--- src/rtl/shift_reg_ctrl.sv ---
// shift_reg_ctrl: burst-controlled multi-mode shift register; define SHREG_PARITY_EN to drive parity with ^q
module shift_reg_ctrl #(
  parameter int WIDTH = 32,
  parameter int CNT_W = 6
) (
  input  logic             clk,
  input  logic             rst,
  input  logic             ena,
  input  logic             start,
  input  logic [2:0]       mode,
  input  logic [CNT_W-1:0] count,
  input  logic             ser_in,
  input  logic [WIDTH-1:0] load_data,
  output logic [WIDTH-1:0] q,
  output logic             ser_out,
  output logic             busy,
  output logic             done,
  output logic             parity
);
  typedef enum logic [1:0] {IDLE, RUN, FIN} state_t;
  state_t state_q, state_d;
  logic [2:0] op_q, op_d;
  logic [CNT_W-1:0] rem_q, rem_d;
  logic [WIDTH-1:0] q_q, q_d;
  logic ser_q, ser_d;
  always_comb begin
    state_d = state_q;
    op_d = op_q;
    rem_d = rem_q;
    q_d = q_q;
    ser_d = ser_q;
    case (state_q)
      IDLE: if (start && ena) begin
        op_d = mode;
        rem_d = count;
        state_d = (count == '0 || mode > 3'd5) ? FIN : RUN;
      end
      RUN: if (ena) begin
        case (op_q)
          3'd0: q_d = load_data;
          3'd1: begin q_d = {q_q[WIDTH-2:0], ser_in}; ser_d = q_q[WIDTH-1]; end
          3'd2: begin q_d = {ser_in, q_q[WIDTH-1:1]}; ser_d = q_q[0]; end
          3'd3: begin q_d = {q_q[WIDTH-2:0], q_q[WIDTH-1]}; ser_d = q_q[WIDTH-1]; end
          3'd4: begin q_d = {q_q[0], q_q[WIDTH-1:1]}; ser_d = q_q[0]; end
          default: q_d = '0;
        endcase
        rem_d = rem_q - CNT_W'(1);
        state_d = (rem_q == CNT_W'(1)) ? FIN : RUN;
      end
      default: state_d = IDLE;
    endcase
  end
  always_ff @(posedge clk) begin
    if (rst) begin
      state_q <= IDLE;
      op_q <= '0;
      rem_q <= '0;
      q_q <= '0;
      ser_q <= 1'b0;
    end else begin
      state_q <= state_d;
      op_q <= op_d;
      rem_q <= rem_d;
      q_q <= q_d;
      ser_q <= ser_d;
    end
  end
  assign q = q_q;
  assign ser_out = ser_q;
  assign busy = (state_q == RUN);
  assign done = (state_q == FIN);
`ifdef SHREG_PARITY_EN
  assign parity = ^q_q;
`else
  assign parity = 1'b0;
`endif
endmodule

--- config.mk ---
export PLATFORM = ihp-sg13g2
export DESIGN_NAME = shift_reg_ctrl
export DESIGN_NICKNAME = d
export VERILOG_FILES = /design/src/rtl/shift_reg_ctrl.sv
export SDC_FILE = /design/constraint.sdc
export NUM_CORES = 1
export LEC_CHECK = 0
export BUFFER_PORTS_ARGS = -buffer_cell sg13g2_buf_4
export CAP_MARGIN = 10
export CORE_MARGIN = 20
export CORE_UTILIZATION = 48
export CTS_BUF_LIST = sg13g2_buf_4 sg13g2_buf_8 sg13g2_buf_16
export CTS_CLUSTER_SIZE = 7
export DETAILED_ROUTE_END_ITERATION = 6
export PLACE_DENSITY = 0.75
export RECOVER_POWER = 25
export SLEW_MARGIN = 20
export SYNTH_ARGS = -nofsm -noshare
export SYNTH_HDL_FRONTEND = slang
export SYNTH_SLANG_ARGS = --single-unit
--- constraint.sdc ---
create_clock -name clk -period 2.9 [get_ports clk]
set_clock_uncertainty 0.2 [all_clocks]
set_input_delay 0.145 -clock clk [delete_from_list [all_inputs] [get_ports clk]]
set_output_delay 0.145 -clock clk [all_outputs]
set_load 0.05 [all_outputs]
Yosys cells after proc, flatten, opt, wreduce, memory -nomap -nowiden
Cells that the tools add are included.
{"block": "word_totals", "regBits": 44, "elab_cells": 40}
{"block": "op_classes", "add_sub_neg": 1, "magnitude_cmp": 1, "eq_ne": 9, "muxes": 10, "n_reduce_logical": 14}
{"cell": "one-hot mux 32 bit (5 select lines)", "n": 1}
{"cell": "two-way mux 6 bit", "n": 2}
{"cell": "one-hot mux 6 bit (2 select lines)", "n": 1}
{"cell": "two-way mux 2 bit", "n": 4}
{"cell": "equality test 3 x 2 -> 1 bit (second input constant)", "n": 2}
{"cell": "equality test 6 x 1 -> 1 bit (second input constant)", "n": 1}
{"cell": "zero test 6 bit", "n": 1}
{"cell": "AND reduction 2 bit", "n": 3}
{"cell": "AND reduction 3 bit", "n": 2}
{"cell": "subtractor 6 x 1 -> 6 bit (second input constant)", "n": 1}
{"cell": "!= test 2 bit (second input constant)", "n": 2}
{"cell": "one-hot mux 2 bit (2 select lines)", "n": 1}
{"cell": "nonzero test 2 bit", "n": 2}
{"cell": "OR reduction 2 bit", "n": 2}
{"cell": "equality test 3 x 1 -> 1 bit (second input constant)", "n": 1}
{"cell": "equality test 3 bit (second input constant)", "n": 1}
{"cell": "> comparator 3 bit (second input constant)", "n": 1}
{"cell": "zero test 3 bit", "n": 1}
{"cell": "equality test 2 x 1 -> 1 bit (second input constant)", "n": 1}
{"cell": "equality test 2 bit (second input constant)", "n": 1}
{"cell": "zero test 2 bit", "n": 1}
{"cell": "one-hot mux 1 bit (2 select lines)", "n": 1}
{"cell": "logical AND 1 bit", "n": 1}
{"cell": "logical OR 1 bit", "n": 1}

Logic depth before layout (Yosys ltp)
{"block": "logic_depth", "word_depth": 5, "ltp_mapped": 7, "mapped_depth_nobuf": 5}

Worst setup path after synthesis
No wires, ideal clock.
{"block": "synth_path", "kind": "register -> register", "startpoint": "register state_q[1]", "endpoint": "register q_q[1], in the netlist q[1]", "t_arrival_ns": 0.879, "required_time_ns": 2.566, "path_slack_ns": 1.686, "stages_incl_launch_ff": 8, "synth_period_minus_slack_ns": 1.214, "path_cell_list": "dfrbpq_1 -> nand2b_2 -> inv_4 -> nand2_2 -> buf_4 -> buf_8 -> a221oi_1 -> a221oi_1"}
{"block": "synth_via", "elab_chain_cells": 2}
{"element": "from (decl)", "line_no": "21", "rtl": "state_t state_q, state_d;"}
{"element": "from (signal assigned)", "line_no": "61", "rtl": "state_q <= state_d;"}
{"element": "equality test 2 x 1 -> 1 bit"}
{"element": "via busy", "line_no": "16", "rtl": "output logic busy,"}
{"element": "AND reduction 2 bit (no source line)"}
{"element": "to (signal assigned)", "line_no": "64", "rtl": "q_q <= q_d;"}
{"element": "to (decl)", "line_no": "24", "rtl": "logic [WIDTH-1:0] q_q, q_d;"}
The timed path passes the listed nets, and every way through them passes these cells.
A chain may end at the register's enable or synchronous reset.

Worst setup path after layout
{"block": "layout_path", "startpoint": "register state_q[1]", "endpoint": "register q_q[7], in the netlist q[7]"}
{"block": "layout_via", "elab_chain_cells": 2}
{"element": "equality test 2 x 1 -> 1 bit", "line_no": "32", "rtl": "case (state_q)"}
{"element": "AND reduction 2 bit (no source line)"}
No other way between the ends.

==> key figures <==
Routing
  • Final wirelength: ~11 mm
  • Starting DRT DRC Count: between 100 and 150
  • Detailed-route via count: 2722
  • Metal4 wire len: approximately 480 um
  • Drc violations: 0
  • Drt wl/cell: 24.70 um
  • DR pass1 iterations: 4
  • Via density: around 6.0
  • Post-DRT Antenna Nets: 0
  • Routed wl Metal3: between 4 and 5 mm
  • WL Metal2: around 6.1 mm

Clock network
  • CTS Buffer Depth: 2
  • CTS clk-pin slew, worst paths: 0.05 ns
  • Clk root buf: buf_4
  • Clk sinks: 44
  • CTS resizes: 0
  • CTS buffer count: 9
  • Post-CTS setup buffer count: 0
  • CTS tree: built
  • Number of H-tree levels: 3
  • Worst-Skew Late Latency: ~0.22 ns

Finish
  • Diode count: 0
  • Synth-to-layout area growth: 40.90%
  • Final instance area: 6601 um2
  • Most common cell after layout, fill and taps aside: buf_4
  • Share of layout cells above drive strength 1: approximately 17%
  • Number of nets in the final layout: 500
  • Commonest cells after routing, fill and taps aside: 70 x buf_4, 66 x a221oi_1, 51 x buf_1
  • Final core occ: about 71%

STA
  • Setup TNS: 0 ns
  • Endpoints failing hold: 0
  • RSZ-0062 raised after global routing: no
  • Slew Limit Headroom: between 90% and 100%
  • Crit path time final: about 1.7 ns
  • Fmax: between 0.6 and 0.7 GHz
  • # setup viols final: 0
  • Fin crit share: 57.40%
  • Max-fanout violation count: 0
  • Slew Viols, Final: 0
  • Actual slew at the worst max-slew pin: ~0.25 ns

Floorplan
  • Core outline area: 9299 um2
  • Die width: around 140 um
  • Die ar.: just under 20000 um2
  • Starting Density: between 50 and 60%
  • Tapcells: 0
  • Ports: 82
  • Num rows: 25
  • Die Ht: around 140 um

Worst hold path
  • WHS Path Cells: 3
  • Hold Path Class: in -> reg
  • Worst-case hold path end point: q[27]$_SDFFE_PP0P_
  • Hold wc startpoint: load_data[27]

Critical path
  • Crit Reg-Reg Startpoint: state_q[1]$_SDFFE_PP0P_
  • CP max stage delay: 0.25 ns
  • WS Path Type: reg -> reg
  • Critical path depth: 8
  • Reg2reg end: q[7]$_SDFFE_PP0P_
  • Critical-path cell list: nand2b_2 > inv_4 > nand2_2 > buf_1 > buf_1 > buf_1 > a221oi_1 > a221oi_1
  • Crit path launch type: flop
  • Crit-path max FO: 8
  • Most used cell, CP: buf_1
  • Buffers & Inverters on Critical Path: 4
  • R2r setup slk: around 1.2 ns
  • Crit-path leading delay family: buffers and inverters
  • Data required, critical path: between 2 and 3 ns
  • Worst r2r path cells: 8
  • Crit path max-delay cell type: dfrbpq_1
  • Worst Path Arrival: 1.54 ns
  • Kind of end point of the critical path: flop

Placement
  • Port-buffer cells: 80
  • Placed cell area: around 6100 um2
  • Hpwl dp: 8.608 mm
  • Final Wtd Congestion: 0.5149

Synth
  • Post-synthesis sequential area ratio: a little under half
  • Yosys warnings: 1
  • Syn_area_per_cell: about 17 um2
  • Synth Instances: between 200 and 300
  • Number of synthesized register bits: 44
  • Mapped Area: roughly 4700 um2
  • Yosys cell types: 31

Global routing
  • Initial antenna violation count: 0
  • GRT Util Overall: about 8.3%
  • First-pass GRT wire length: between 15 and 20 mm
  • GR Overflow Total: 0
  • Largest net degree at the start of global routing: 9
  • Number of global-route vias before repair: 2738

Power
  • Pwr/cell area: 207.4 nW/um2
  • Leak: ~210 nW
  • Max VDD drop: 2253 uV

Status
  • Status: completed

Job
  • Max-Cap Viols: 0
worst max-delay path by stage:
stage	startpoint	end	slack, ns
floorplan	state_q[1]$_SDFFE_PP0P_	q[1]$_SDFFE_PP0P_	1.69
global placement	state_q[1]$_SDFFE_PP0P_	q[29]$_SDFFE_PP0P_	1.32
detailed placement	state_q[1]$_SDFFE_PP0P_	q[2]$_SDFFE_PP0P_	1.27
CTS	state_q[1]$_SDFFE_PP0P_	q[2]$_SDFFE_PP0P_	1.25
global route	state_q[1]$_SDFFE_PP0P_	q[2]$_SDFFE_PP0P_	1.11
finish	state_q[1]$_SDFFE_PP0P_	q[7]$_SDFFE_PP0P_	1.24
area by class of cell:
cell class	instances	area [um2]
clock buffers	9	130.6
clock inverters	4	21.77
fillers	443	2698
inverters	38	212.3
multi-input cells	172	1976
flip-flops and latches	44	2156
tie cells	45	326.6
repair buffers	144	1778
synth_stat cells:
library cell	instances	area share [%]
a221oi_1	66	20
dfrbpq_1	44	46
inv_1	37	4.3
nand2_1	33	5.1
o21ai_1	12	2.3
buf_1	10	1.5
mux2_1	7	2.7
a21oi_1	6	1.2
buf_2	6	1.2
buf_8	6	3.0
nor2b_1	6	1.2
nand2b_1	5	0.97
nand3_1	5	0.97
nor2_1	5	0.77
buf_4	4	1.2
nand4_1	4	0.93
nor4_1	4	0.93
a22oi_1	3	0.69
nor3_1	3	0.58
and2_1	2	0.39
nor2_2	2	0.46
nor3_2	2	0.70
or3_1	2	0.54
and3_1	1	0.27
inv_4	1	0.23
nand2_2	1	0.23
nand2b_2	1	0.31
or2_1	1	0.19
tiehi	1	0.15
tielo	1	0.15
xnor2_1	1	0.31
state kept, by name, indices dropped and copies added, names as in the netlist:
signal / count
op_q: 3
q: 32
ser_out: 1
rem_q: 6
state_q: 2
worst register-to-register path, stage delays in order (launching register included):
cell      delay, ns
dfrbpq_1       0.25
nand2b_2       0.17
inv_4          0.04
nand2_2        0.06
buf_1          0.16
buf_1          0.19
buf_1          0.20
a221oi_1       0.08
a221oi_1       0.17
routing by layer:
metal / up-vias / GRT usage, % / share of wire [%]
Metal1: 1389 / - / -
Metal2: 1239 / 22.90 / 55
Metal3: 92 / 11.72 / 41
Metal4: 2 / 0 / 4.2
Metal5: - / 0 / 0.21
through the flow:
step           hold slack (ns)  std cells  worst slack (ns)  power [W]
2_1_floorplan          0.06092        325             1.686   0.001026
3_3_place_gp            0.1065        411             1.318   0.001101
3_5_place_dp            0.1091        411             1.269   0.001105
4_1_cts              0.0006969        456             1.251   0.001382
5_1_grt               0.008632        456             1.114   0.001421
6_report              0.006241        456             1.235   0.001369
power breakdown:
part           internal, W  switching, W
Sequential        0.000859     0.0000238
Clock             0.000118      0.000134
Combinational     0.000105      0.000128
timing repair:
item                                   4_1_cts  5_1_grt
endpoints found under the hold margin       32        0
setup endpoints to repair                    0        0
hold buffers                                32        0
logic make-up after synthesis:
| family | synth area share, % |
|---|---|
| simple gates | 14.52 |
| flops | 46.01 |
| compound gates | 24.63 |
| xor+xnor | 0.3098 |
| other cells | 0.3098 |
| buf+inv | 11.50 |
| mux | 2.711 |
Power figures use the tool's default switching activity.
